--- src/rtl/delay_meas_pkg.sv ---
// Shared types and default constants for the loopback delay-measurement stage.
package delay_meas_pkg;

  typedef enum logic [1:0] {
    ST_IDLE     = 2'd0,
    ST_COUNT    = 2'd1,
    ST_WAIT_LOW = 2'd2
  } state_t;

  localparam int N_SAMP_DEF  = 16;
  localparam int SAMP_W_DEF  = 16;
  localparam int CNT_W_DEF   = 16;
  localparam int TIMEOUT_DEF = 4096;
  localparam int IDX_W       = $clog2(N_SAMP_DEF);

  // Result reported when no sample crossed the threshold before the timeout.
  localparam logic [CNT_W_DEF+IDX_W-1:0] RESULT_TIMEOUT = '1;

endpackage

--- src/rtl/delay_meas_hit.sv ---
// Combinational threshold detector: parallel signed compares, lowest sample index wins.
module delay_meas_hit #(
  parameter int N_SAMP = 16,
  parameter int SAMP_W = 16
) (
  input  logic [N_SAMP*SAMP_W-1:0]   adc_word,
  input  logic [SAMP_W-1:0]          threshold,
  output logic                       any_hit,
  output logic [$clog2(N_SAMP)-1:0]  hit_idx
);

  localparam int IDX_W_L = $clog2(N_SAMP);

  logic [N_SAMP-1:0] hit;

  always_comb begin
    hit = '0;
    for (int i = 0; i < N_SAMP; i++) begin
      hit[i] = $signed(adc_word[i*SAMP_W +: SAMP_W]) > $signed(threshold);
    end
  end

  // Scan from the top down so the earliest-in-time sample overwrites later ones.
  always_comb begin
    any_hit = 1'b0;
    hit_idx = '0;
    for (int i = N_SAMP - 1; i >= 0; i--) begin
      if (hit[i]) begin
        any_hit = 1'b1;
        hit_idx = IDX_W_L'(i);
      end
    end
  end

endmodule

--- src/rtl/delay_meas.sv ---
// Loopback delay measurement: counts cycles from a trig rising edge until the ADC
// word first shows a sample above threshold, reporting coarse/fine/total delay.
module delay_meas
  import delay_meas_pkg::*;
#(
  parameter int N_SAMP  = N_SAMP_DEF,
  parameter int SAMP_W  = SAMP_W_DEF,
  parameter int CNT_W   = CNT_W_DEF,
  parameter int TIMEOUT = TIMEOUT_DEF
) (
  input  logic                              clk,
  input  logic                              rst,
  input  logic                              trig,
  input  logic [N_SAMP*SAMP_W-1:0]          adc_word,
  input  logic [SAMP_W-1:0]                 threshold,
  output logic                              busy,
  output logic                              done,
  output logic                              timeout,
  output logic [CNT_W-1:0]                  coarse_cnt,
  output logic [$clog2(N_SAMP)-1:0]         fine_idx,
  output logic [CNT_W+$clog2(N_SAMP)-1:0]   delay_total
);

  localparam int IDX_W_L = $clog2(N_SAMP);
  localparam int DT_W    = CNT_W + IDX_W_L;
  localparam logic [CNT_W-1:0] LAST_CNT = CNT_W'(TIMEOUT - 1);

  if ((1 << IDX_W_L) != N_SAMP) begin : g_nsamp_pow2
    $error("delay_meas: N_SAMP must be a power of two");
  end
  if (TIMEOUT < 1 || TIMEOUT >= (64'd1 << CNT_W)) begin : g_timeout_range
    $error("delay_meas: TIMEOUT must lie in [1, 2**CNT_W)");
  end

  state_t state, state_n;
  logic [CNT_W-1:0]   counter, counter_n;
  logic               trig_q;
  logic               edge_det;
  logic               any_hit;
  logic [IDX_W_L-1:0] hit_idx;
  logic               busy_n, done_n, timeout_n;
  logic [CNT_W-1:0]   coarse_n;
  logic [IDX_W_L-1:0] fine_n;
  logic [DT_W-1:0]    total_n;

  delay_meas_hit #(
    .N_SAMP (N_SAMP),
    .SAMP_W (SAMP_W)
  ) u_hit (
    .adc_word  (adc_word),
    .threshold (threshold),
    .any_hit   (any_hit),
    .hit_idx   (hit_idx)
  );

  assign edge_det = trig & ~trig_q;

  always_ff @(posedge clk) begin
    if (rst) begin
      state <= ST_IDLE;
    end else begin
      state <= state_n;
    end
  end

  always_comb begin
    state_n   = state;
    counter_n = counter;
    busy_n    = busy;
    done_n    = 1'b0;
    timeout_n = 1'b0;
    coarse_n  = coarse_cnt;
    fine_n    = fine_idx;
    total_n   = delay_total;
    case (state)
      ST_IDLE: begin
        if (edge_det) begin
          state_n   = ST_COUNT;
          counter_n = '0;
          busy_n    = 1'b1;
        end
      end
      ST_COUNT: begin
        // A hit on the final counted cycle still beats the timeout.
        if (any_hit) begin
          coarse_n = counter;
          fine_n   = hit_idx;
          total_n  = {counter, hit_idx};
          done_n   = 1'b1;
          busy_n   = 1'b0;
          state_n  = ST_WAIT_LOW;
        end else if (counter == LAST_CNT) begin
          coarse_n  = '1;
          fine_n    = '1;
          total_n   = '1;
          timeout_n = 1'b1;
          busy_n    = 1'b0;
          state_n   = ST_WAIT_LOW;
        end else begin
          counter_n = counter + 1'b1;
        end
      end
      ST_WAIT_LOW: begin
        if (!trig) state_n = ST_IDLE;
      end
      default: begin
        state_n = ST_IDLE;
        busy_n  = 1'b0;
      end
    endcase
  end

  // trig_q resets high so a trig already asserted at reset release is not an edge.
  always_ff @(posedge clk) begin
    if (rst) begin
      trig_q      <= 1'b1;
      counter     <= '0;
      busy        <= 1'b0;
      done        <= 1'b0;
      timeout     <= 1'b0;
      coarse_cnt  <= '0;
      fine_idx    <= '0;
      delay_total <= '0;
    end else begin
      trig_q      <= trig;
      counter     <= counter_n;
      busy        <= busy_n;
      done        <= done_n;
      timeout     <= timeout_n;
      coarse_cnt  <= coarse_n;
      fine_idx    <= fine_n;
      delay_total <= total_n;
    end
  end

endmodule

--- config.mk ---
export PLATFORM = asap7
export DESIGN_NAME = delay_meas
export DESIGN_NICKNAME = d
export VERILOG_FILES = /design/src/rtl/delay_meas_pkg.sv /design/src/rtl/delay_meas_hit.sv /design/src/rtl/delay_meas.sv
export SDC_FILE = /design/constraint.sdc
export NUM_CORES = 1
export LEC_CHECK = 0
export BUFFER_PORTS_ARGS = -buffer_cell BUFx3_ASAP7_75t_R
export CAP_MARGIN = 20
export CORE_ASPECT_RATIO = 2
export CORE_UTILIZATION = 45
export CORNER = TC
export CTS_CLUSTER_SIZE = 20
export DETAILED_ROUTE_END_ITERATION = 6
export PLACE_DENSITY = 0.72
export SLEW_MARGIN = 20
export SYNTH_ARGS = -nofsm -noshare
export SYNTH_HDL_FRONTEND = slang
export SYNTH_SLANG_ARGS = --single-unit
--- constraint.sdc ---
# times in ps, capacitances in fF
create_clock -name clk -period 580 [get_ports clk]
set_clock_uncertainty 20 [all_clocks]
set_input_delay 58 -clock clk [delete_from_list [all_inputs] [get_ports clk]]
set_output_delay 58 -clock clk [all_outputs]
set_load 2 [all_outputs]
# Word-level counts from Yosys, hierarchy flattened

Index checks and enable logic that the tools add are counted.

Input port bits: 275
Logic and storage cells: 100
Bits in registers: 62

Bitwise operators: 4
Eq/ne operators: 8
$lt $le $gt $ge: 16
Add/sub/neg operators: 1
Reduce and logical (&&, ||, !) cells: 9
Multiplexer cells: 53

Operators by type and width:

| operator              | count |
|---|---|
| $gt 16x16->1          | 16 |
| $mux 16               | 5 |
| $mux 4                | 18 |
| $mux 20               | 2 |
| $pmux 16 s2           | 1 |
| $mux 1                | 21 |
| $add 16x1->16 const B | 1 |
| $eq 16x12->1 const B  | 1 |
| $mux 2                | 4 |
| $ne 2x2->1 const B    | 4 |
| $pmux 2 s3            | 1 |
| $reduce_and 3->1      | 2 |
| $reduce_and 4->1      | 1 |
| $reduce_bool 2->1     | 2 |
| $ne 3x3->1 const B    | 1 |
| $not 1->1             | 3 |
| $pmux 1 s3            | 1 |
| $reduce_or 3->1       | 1 |
| $eq 2x1->1 const B    | 1 |
| $eq 2x2->1 const B    | 1 |
| $logic_not 2->1       | 1 |
| $reduce_and 2->1      | 1 |
| $reduce_or 2->1       | 1 |
| $and 1x1->1           | 1 |

# Longest topological paths before layout

Gate-level depths: netlist (run 1).

Word-level depth: 19
Mapped depth: 15

# Modules after synthesis

From an unflattened synthesis (run 1), not the netlist that was laid out.

Cells, all modules: 1,079
Area, all modules: 128.217 µm²

Modules (own cells, without submodules):

| module         | times used | sequential area each (µm²) | cells each | area each (µm²) |
|---|---|---|---|---|
| delay_meas_hit | 1          | 0.000                      | 845        | 97.263 |
| delay_meas     | 1          | 12.247                     | 234        | 30.953 |

# Worst setup path before layout (run 1)

No wires, ideal clock.

Kind: input to register
Start: input threshold[14]
End: register counter[14]
Arrival time: 470.2 ps
Setup time: 20.1 ps
Stages: 15
Setup slack: 69.7 ps
Data required time: 539.9 ps
Cell sequence: BUFx3 -> INVx3 -> BUFx3 -> BUFx3 -> AO21x1 -> AOI21x1 -> NAND3x1 -> AO21x1 -> AOI221x1 -> OR4x1 -> OR4x2 -> AND2x4 -> BUFx12f -> OAI21x1 -> AND3x2

Cells in the longest elaborated chain, start to end: 19
Elaborated cells between the ends (all ways): 34
Those cells by class: order compare: 16; eq/ne: 1; mux: 16; reduce/logical: 1

Ends and longest elaborated chain:

| item                                | line                 | source |
|---|---|---|
| from (decl)                         | delay_meas.sv:15     | `input logic [SAMP_W-1:0] threshold,` |
| $gt 16x16->1                        | delay_meas_hit.sv:19 | `hit[i] = $signed(adc_word[i*SAMP_W +: SAMP_W]) > $signed(threshold);` |
| $mux 1 (15 in a row)                | delay_meas_hit.sv:28 | `if (hit[i]) begin` |
| $mux 1 *                            | delay_meas_hit.sv:28 |  |
| $ne 2x2->1 (no source line) *       | -                    |  |
| $reduce_and 4->1 (no source line) * | -                    |  |
| to (signal assigned)                | delay_meas.sv:126    | `counter <= counter_n;` |
| to (decl)                           | delay_meas.sv:36     | `logic [CNT_W-1:0] counter, counter_n;` |

Every way passes the cells marked *; elsewhere a longest branch is shown, timed or not.
A chain may end at the register's enable or synchronous reset.

# Final worst setup path (run 1)

Start: input threshold[11]
End: register counter[8]

The elaborated chain is that of the path after synthesis.

==> run_results.csv, run 1 <==
group,metric,value,unit
status,run_status,"finished clean",
logic_synthesis,netlist.top_cell.by_area,"XNOR2x2",
setup_path,endpoint_kind,"flop",
setup_path,worst-endpoint-required,596,ps
setup_path,worst-r2r-cell-count,11,
clock_tree,post_cts_resize_count,0,
setup_path,slowest_delay,55,ps
logic_synthesis,synth_cell_type_count,49,
sta,final_min_period_over_clock_period,0.867,
setup_path,worst_setup_path_start_kind,"primary input",
place,post-place-ws,23.8,ps
routing,postRouteWirelength,4010,µm
clock_tree,later_pin_clock_latency_in_the_skew_report,49,ps
setup_path,timing.critical_path.max_delay_family,"compound AO/OA/AOI/OAI gates",
routing,dr_wl_m3,2070,µm
global_routing,via_count_of_the_first_global_routing_pass,11300,
finish,drive_above_1_share,0.576,
sta,maxClockFrequency,1990,MHz
finish,multi_input_area,103,µm²
clock_tree,cts_setup_buffers,0,
logic_synthesis,post_synth_instance_area,129,µm²
global_routing,grt.total_usage,0.130,
power,fin_total_pwr,438,µW
finish,antennaDiodeCount,0,
routing,route.m4.wl,477,µm
setup_path,worstPathCellList,"BUFx3 > BUFx3 > XNOR2x2 > OA211x2 > AO221x1 > AO21x1 > AOI21x1 > AOI221x1 > OR4x1 > OR4x2 > AND2x4 > OAI21x1 > OA211x2",
logic_synthesis,ys_ff_latch,42,
global_routing,gr-total-overflow,0,
logic_synthesis,mappedNetlistNets,1345,
routing,route.vias.total,11700,
global_routing,maximum_number_of_pins_on_one_net_before_global_route_repair,28,
clock_tree,hold_buffers,0,
floorplan,die_height,26.0,µm
logic_synthesis,ys_dominant_reg_cell,"DFFHQNx1",
logic_synthesis,commonest_cells_post_synth,"INVx1, XNOR2x2, OA211x2",
global_routing,grt_pass1_wl,5930,µm
setup_path,timing_worst_setup_path_type,"in -> reg",
sta,maxSlewHeadroom,0.682,
setup_path,path_depth,13,
sta,finalHoldViolCount,0,
logic_synthesis,synth_sequential_area_ratio,0.0948,
finish,final_layout_net_count,1614,
sta,rsz0062_at_grt,"no",
power,power.static_leakage,0.132,µW
logic_synthesis,synth_warnings,1,
setup_path,critical-path-slowest-cell,"OR4x1",
job,max-cap-violations,0,
floorplan,overall_die_area,363,µm²
setup_path,critical_path_peak_fanout,27,
finish,synthToLayoutAreaGrowth,22.9,%
routing,wl_m2,1210,µm
place,number_of_port_buffers,317,
place,dpl-instance-area,157,µm²
routing,drtIter0Drc,230,
clock_tree,clk_path_buf_depth,2,
sta,final_slew_viol_count,0,
logic_synthesis,post_synth_inst_count,1070,
routing,vias_per_cell,7.72,
clock_tree,ctsHtreeMaxLevel,2,
floorplan,start_util,0.456,
clock_tree,cts_tree,"built",
setup_path,arrival,518,ps
routing,drt_pre_antenna_iters,4,
setup_path,worstPathBufferInverterCount,2,
sta,fin_crit,503,ps
place,gp_congestion,0.650,
logic_synthesis,synth_async_sr_flop_share,0,
place,dp_hpwl,3530,µm
logic_synthesis,syn_area_per_cell,0.121,µm²
logic_synthesis,post-synth-top-area-fraction,0.125,
sta,timing.setup.tns,0,ps
routing,drc_errors,0,
logic_synthesis,leading_cell_types_by_total_area_after_synthesis,"XNOR2x2, DFFHQNx1, OA211x2",
routing,post_drt_wl_per_cell,2.64,µm
min_path,hold_depth,2,
clock_tree,clkSinkCount,42,
sta,finalSetupViolations,0,
floorplan,pin_count,318,
finish,sequential_cell_area,12.2,µm²
routing,drt.antenna.violating_nets,0,
power,vdd.ir_drop.worst,1160,µV
sta,postLayoutSetupSlackWorst,77.4,ps
power,power_per_cell_area,2760,mW/mm²
floorplan,num_rows,88,
floorplan,core_area,284,µm²
clock_tree,cts.clk_slew.worst_paths,17,ps
finish,nFillCells,1580,
floorplan,die-width,14.0,µm
finish,fin_area,159,µm²
clock_tree,numCtsBuffers,5,
setup_path,regToRegSetupSlack,81,ps
finish,post-route-util,0.560,
logic_synthesis,yosysMostFrequentCell,"INVx1",
sta,timing_worst_slew_pin_value,102,ps
min_path,worst_hold_path_type,"in -> reg",
clock_tree,cts.root.buffer_cell,"BUFx8",
## placed cells by master, fill, tap and decap left out, types with 8 or more instances in the layout
master	netlist	routed
AND4x1	21	21
AND2x2	66	66
AOI21x1	26	26
DFFHQNx1	42	42
OA211x2	74	74
BUFx3	16	345
AO31x2	9	9
AO22x1	52	52
OAI21x1	22	22
MAJx2	31	31
NAND2x1	42	42
XNOR2x1	18	18
BUFx6f	8	8
AO222x2	8	8
NOR2x1	22	22
OR3x1	19	19
AO221x1	41	41
OR2x2	13	13
OR4x1	11	11
AND3x1	25	25
AO211x2	13	13
OA222x2	16	16
OA21x2	25	25
XOR2x2	32	32
AO21x1	49	49
XNOR2x2	101	101
AOI22x1	22	22
INVx1	118	118
## cells by family after synthesis
family / synth area share
buf+inv: 0.109
compound gates: 0.401
flops: 0.0948
xor+xnor: 0.189
simple gates: 0.175
fa+ha+maj: 0.0315
## routing by layer
layer	GRT usage	share of wire	vias up
M1	-	-	4434
M2	0.234	0.30	6282
M3	0.293	0.52	805
M4	0.0485	0.12	185
M5	0.0502	0.063	2
M6	0	0	2
M7	0	0	-
## power breakdown
part	internal (µW)	switching [µW]
Sequential	88.3	1.03
Clock	49.0	30.7
Combinational	150	119
## flip-flops by register name, indices dropped and copies added, names as in the netlist
name         flops
state            2
delay_total      1
timeout          1
trig_q           1
done             1
counter         16
fine_idx         3
busy             1
coarse_cnt      16
## worst paths after layout
kind,from,end
hold / removal,trig,trig_q
setup / recovery,threshold[11],counter[8]
hold reg to reg,delay_total[3],delay_total[3]
setup reg to reg,counter[0],counter[8]
## metrics by stage
stage | hold slack (ps) | cells
2_1_floorplan | 35.7 | 1070
3_3_place_gp | 41.1 | 1508
3_5_place_dp | 41.8 | 1508
4_1_cts | 11.5 | 1516
5_1_grt | 11.2 | 1516
6_report | 12.9 | 1516
## layout make-up
| type | count | share of cell area |
|---|---|---|
| sequential | 42 | 0.0771 |
| timing repair buffer | 353 | 0.197 |
| inverter | 127 | 0.0361 |
| clock inverter | 1 | 0.000459 |
| multi-input combinational | 810 | 0.648 |
| clock buffer | 7 | 0.00872 |
| tap | 176 | 0.0323 |
No activity file was read; power rests on OpenSTA's default activity.
==> run 2, diff against run 1 <==
--- a/config.mk
+++ b/config.mk
@@ -7,13 +7,15 @@
 export LEC_CHECK = 0
 export BUFFER_PORTS_ARGS = -buffer_cell BUFx3_ASAP7_75t_R
 export CAP_MARGIN = 20
+export CELL_PAD_IN_SITES_DETAIL_PLACEMENT = 0
+export CELL_PAD_IN_SITES_GLOBAL_PLACEMENT = 1
 export CORE_ASPECT_RATIO = 2
-export CORE_UTILIZATION = 45
+export CORE_UTILIZATION = 41
 export CORNER = TC
 export CTS_CLUSTER_SIZE = 20
 export DETAILED_ROUTE_END_ITERATION = 6
-export PLACE_DENSITY = 0.72
-export SLEW_MARGIN = 20
+export PLACE_DENSITY_LB_ADDON = 0.1
+export SLEW_MARGIN = 5
 export SYNTH_ARGS = -nofsm -noshare
 export SYNTH_HDL_FRONTEND = slang
 export SYNTH_SLANG_ARGS = --single-unit
==> run_results.csv, run 2 (synthesized netlist as in run 1, its figures left out) <==
group,metric,value,unit
power,power.static_leakage,0.133,µW
floorplan,core_area,311,µm²
setup_path,worst-endpoint-required,596,ps
finish,final_layout_net_count,1618,
setup_path,endpoint_kind,"flop",
routing,wl_m2,1420,µm
routing,route.m4.wl,420,µm
routing,postRouteWirelength,4180,µm
clock_tree,cts_tree,"built",
routing,post_drt_wl_per_cell,2.74,µm
global_routing,gr-total-overflow,0,
setup_path,arrival,520,ps
power,power_per_cell_area,2690,mW/mm²
place,gp_congestion,0.618,
finish,nFillCells,1735,
clock_tree,cts.clk_slew.worst_paths,17,ps
finish,most_common_cell_after_layout_fill_and_taps_aside,"BUFx3",
sta,maxSlewHeadroom,0.623,
clock_tree,later_pin_clock_latency_in_the_skew_report,49,ps
clock_tree,numCtsBuffers,5,
sta,timing_worst_slew_pin_value,121,ps
finish,synthToLayoutAreaGrowth,23.4,%
global_routing,via_count_of_the_first_global_routing_pass,11100,
status,run_status,"finished clean",
setup_path,critical_path_peak_fanout,14,
finish,sequential_cell_area,12.2,µm²
sta,maxClockFrequency,1990,MHz
sta,final_slew_viol_count,0,
sta,fin_hold_ws,11.0,ps
sta,rsz0062_at_grt,"no",
clock_tree,ctsHtreeMaxLevel,2,
min_path,worst_hold_path_type,"in -> reg",
floorplan,num_rows,92,
global_routing,maximum_number_of_pins_on_one_net_before_global_route_repair,28,
finish,multi_input_area,103,µm²
power,fin_total_pwr,429,µW
floorplan,overall_die_area,395,µm²
job,max-cap-violations,0,
place,dp_hpwl,3680,µm
floorplan,start_util,0.415,
sta,finalHoldViolCount,0,
place,number_of_port_buffers,317,
finish,drive_above_1_share,0.577,
routing,drtIter0Drc,197,
place,post-place-ws,24.2,ps
global_routing,grt.total_usage,0.125,
floorplan,die_height,27.1,µm
sta,timing.setup.tns,0,ps
sta,postLayoutSetupSlackWorst,76.8,ps
finish,antennaDiodeCount,0,
sta,fin_crit,503,ps
floorplan,die-width,14.6,µm
routing,dr_wl_m3,2130,µm
routing,drc_errors,0,
routing,drt.antenna.violating_nets,0,
clock_tree,cts.root.buffer_cell,"BUFx8",
clock_tree,cts_setup_buffers,0,
finish,top_regs,"coarse_cnt x16, counter x16, fine_idx x3",
clock_tree,post_cts_resize_count,0,
setup_path,worst_setup_path_start_kind,"primary input",
routing,drt_pre_antenna_iters,4,
sta,finalSetupViolations,0,
clock_tree,hold_buffers,0,
clock_tree,clkSinkCount,42,
floorplan,pin_count,318,
sta,final_min_period_over_clock_period,0.868,
setup_path,timing_worst_setup_path_type,"in -> reg",
clock_tree,clk_path_buf_depth,2,
routing,route.vias.total,11700,
power,vdd.ir_drop.worst,1330,µV
routing,vias_per_cell,7.63,
global_routing,grt_pass1_wl,6110,µm
finish,most_used_cells_in_the_layout_excluding_fill_and_tap_cells,"BUFx3, INVx1, XNOR2x2",
==> run 2: worst max-delay path, stage by stage <==
cell	delay, ps
BUFx3	31
XNOR2x1	30
OA211x2	40
OA211x2	43
AND3x1	19
OR4x1	42
AO222x2	43
OR4x1	49
NOR3x1	27
NOR2x1	51
OA211x2	65
NOR2x1	12
==> run 2: cell type report <==
| cell class | instances | area share |
|---|---|---|
| repair buffers | 357 | 0.200 |
| clock inverters | 1 | 0.000640 |
| well taps | 184 | 0.0336 |
| clock buffers | 7 | 0.00722 |
| multi-input cells | 810 | 0.646 |
| flip-flops and latches | 42 | 0.0768 |
| inverters | 127 | 0.0359 |
==> run 2: metrics by stage <==
| step | cells | utilization | cell area, µm² |
|---|---|---|---|
| after floorplan | 1070 | - | 129 |
| after global placement | 1520 | 0.508 | 158 |
| after detailed placement | 1520 | 0.508 | 158 |
| after CTS | 1528 | 0.512 | 159 |
| after global routing | 1528 | 0.512 | 159 |
| final | 1528 | 0.512 | 159 |
==> run 2: report_power, final <==
group	internal [µW]	switching, µW
Clock	39.4	30.9
Combinational	151	119
Sequential	88.3	1.01
==> run 2: final timing paths <==
path | slack, ps | from | endpoint | depth (start not counted)
worst max-delay path | 77 | threshold[11] | fine_idx[0] | 12
worst min-delay path | 11 | trig | trig_q | 2
worst max register to register | 84 | counter[0] | counter[9] | 11
worst min register to register | 41 | delay_total[3] | delay_total[3] | 1
==> run 2: layer usage <==
metal / GRT usage / vias up
M2: 0.243 / 6349
M7: 0 / -
M5: 0.0405 / 4
M3: 0.275 / 736
M1: - / 4443
M6: 0 / 0
M4: 0.0422 / 134
==> run 3, diff against run 2 <==
--- a/config.mk
+++ b/config.mk
@@ -14,7 +14,10 @@
 export CORNER = TC
 export CTS_CLUSTER_SIZE = 20
 export DETAILED_ROUTE_END_ITERATION = 6
+export HOLD_SLACK_MARGIN = 12.0
 export PLACE_DENSITY_LB_ADDON = 0.1
+export RECOVER_POWER = 50
+export SKIP_CTS_REPAIR_TIMING = 1
 export SLEW_MARGIN = 5
 export SYNTH_ARGS = -nofsm -noshare
 export SYNTH_HDL_FRONTEND = slang
==> run_results.csv, run 3 (synthesized netlist as in run 1, its figures left out) <==
group,metric,value,unit
floorplan,overall_die_area,395,µm²
setup_path,worst-endpoint-required,596,ps
setup_path,arrival,521,ps
floorplan,core_area,311,µm²
power,p_comb_frac,0.627,
floorplan,num_rows,92,
sta,maxClockFrequency,1980,MHz
power,vdd.ir_drop.worst,1330,µV
power,share_clk_of_total_power,0.164,
clock_tree,cts.root.buffer_cell,"BUFx8",
setup_path,worst_setup_path_start_kind,"primary input",
place,number_of_port_buffers,317,
sta,maxSlewHeadroom,0.624,
routing,wl_m2,1420,µm
routing,drtIter0Drc,209,
floorplan,die-width,14.6,µm
routing,route.m4.wl,423,µm
sta,finalHoldViolCount,0,
routing,dr_wl_m3,2130,µm
sta,fin_crit,505,ps
global_routing,grt.total_usage,0.125,
sta,rsz0062_at_grt,"no",
min_path,hold_depth,3,
global_routing,via_count_of_the_first_global_routing_pass,11100,
floorplan,die_height,27.1,µm
power,sequential_share_of_power,0.209,
min_path,min-delay-start,"trig",
finish,most_used_cells_in_the_layout_excluding_fill_and_tap_cells,"BUFx3, INVx1, XNOR2x2",
clock_tree,cts_tree,"built",
sta,final_slew_viol_count,0,
clock_tree,ctsHtreeMaxLevel,2,
clock_tree,later_pin_clock_latency_in_the_skew_report,49,ps
setup_path,reg2reg_to,"counter[9]",
job,max-cap-violations,0,
finish,antennaDiodeCount,0,
place,dp_hpwl,3680,µm
place,gp_congestion,0.618,
min_path,worst_hold_path_type,"in -> reg",
clock_tree,clk_path_buf_depth,2,
clock_tree,numCtsBuffers,5,
sta,timing.setup.tns,0,ps
finish,top_regs,"coarse_cnt x16, counter x16, fine_idx x3",
finish,synthToLayoutAreaGrowth,23.0,%
setup_path,worst-r2r-cell-count,11,
global_routing,gr-total-overflow,0,
global_routing,maximum_number_of_pins_on_one_net_before_global_route_repair,28,
global_routing,grt_pass1_wl,6110,µm
power,power_per_cell_area,2690,mW/mm²
sta,final_min_period_over_clock_period,0.870,
power,p_sw_frac,0.352,
finish,final_layout_net_count,1619,
sta,fin_hold_ws,29.1,ps
setup_path,endpoint_kind,"flop",
clock_tree,cts.clk_slew.worst_paths,17,ps
finish,nFillCells,1762,
setup_path,timing_worst_setup_path_type,"in -> reg",
routing,route.vias.total,11700,
floorplan,start_util,0.415,
routing,vias_per_cell,7.63,
routing,drc_errors,0,
setup_path,crit-reg2reg-launch,"counter[0]",
sta,finalSetupViolations,0,
min_path,whs_endpoint,"trig_q",
finish,most_common_cell_after_layout_fill_and_taps_aside,"BUFx3",
power,power.static_leakage,0.130,µW
setup_path,critical_path_peak_fanout,14,
finish,post-route-util,0.511,
status,run_status,"finished clean",
routing,postRouteWirelength,4180,µm
setup_path,regToRegSetupSlack,84,ps
power,reported_net_switching_power,151,µW
routing,drt_pre_antenna_iters,5,
power,power_report.internal_total,277,µW
finish,drive_above_1_share,0.578,
sta,timing_worst_slew_pin_value,120,ps
clock_tree,clkSinkCount,42,
routing,drt.antenna.violating_nets,0,
floorplan,pin_count,318,
routing,post_drt_wl_per_cell,2.74,µm
run 3: cell count changes in the layout (fill, tap and decap cells not counted):
cell / before / now
BUFx2: 1 / 44
BUFx3: 345 / 303
run 3: cell type report:
class / instances / area [µm²] / share of cell area
Timing Repair Buffer: 358 / 31.4 / 0.198
Sequential cell: 42 / 12.2 / 0.0771
Tap cell: 184 / 5.37 / 0.0338
Multi-Input combinational cell: 810 / 103 / 0.648
Clock buffer: 7 / 1.15 / 0.00725
Clock inverter: 1 / 0.102 / 0.000642
Inverter: 127 / 5.73 / 0.0361
run 3: how the worst max path moves through the flow:
stage | startpoint | endpoint | slack (ps) | cells past startpoint
2_1_floorplan | threshold[14] | counter[14] | 70 | 15
4_1_cts | threshold[11] | fine_idx[0] | 82 | 12
3_3_place_gp | threshold[11] | fine_idx[0] | 29 | 12
3_5_place_dp | threshold[11] | coarse_cnt[6] | 24 | 13
5_1_grt | threshold[2] | fine_idx[0] | 66 | 12
6_report | threshold[11] | fine_idx[0] | 75 | 12
run 3: metrics by stage:
step                instances  setup WS [ps]  power, µW  instance area, µm²
detailed placement       1520           24.2        361                 158
floorplan                1070           69.7        280                 129
CTS                      1528           81.6        430                 159
global route             1529           65.7        441                 159
global placement         1520           28.6        360                 158
finish                   1529           75.2        428                 159
run 3: per-layer routing:
layer	share of wire	track usage
M2	0.34	0.243
M3	0.51	0.275
M4	0.10	0.0422
M5	0.050	0.0405
M6	0	0
M7	0	0
run 3: power by group through the flow:
stage,sequential (µW),combinational (µW),clock (µW)
floorplan,92.1,188,0
global placement,92.3,268,0
detailed placement,92.3,269,0
CTS,89.4,270,70.5
global route,89.3,279,72.8
finish,89.3,269,70.3
run 3: critical path, stage by stage:
cell     delay, ps
BUFx3           31
XNOR2x1         30
OA211x2         40
OA211x2         43
AND3x1          19
OR4x1           42
AO222x2         44
OR4x1           50
NOR3x1          27
NOR2x1          51
OA211x2         66
NOR2x1          12
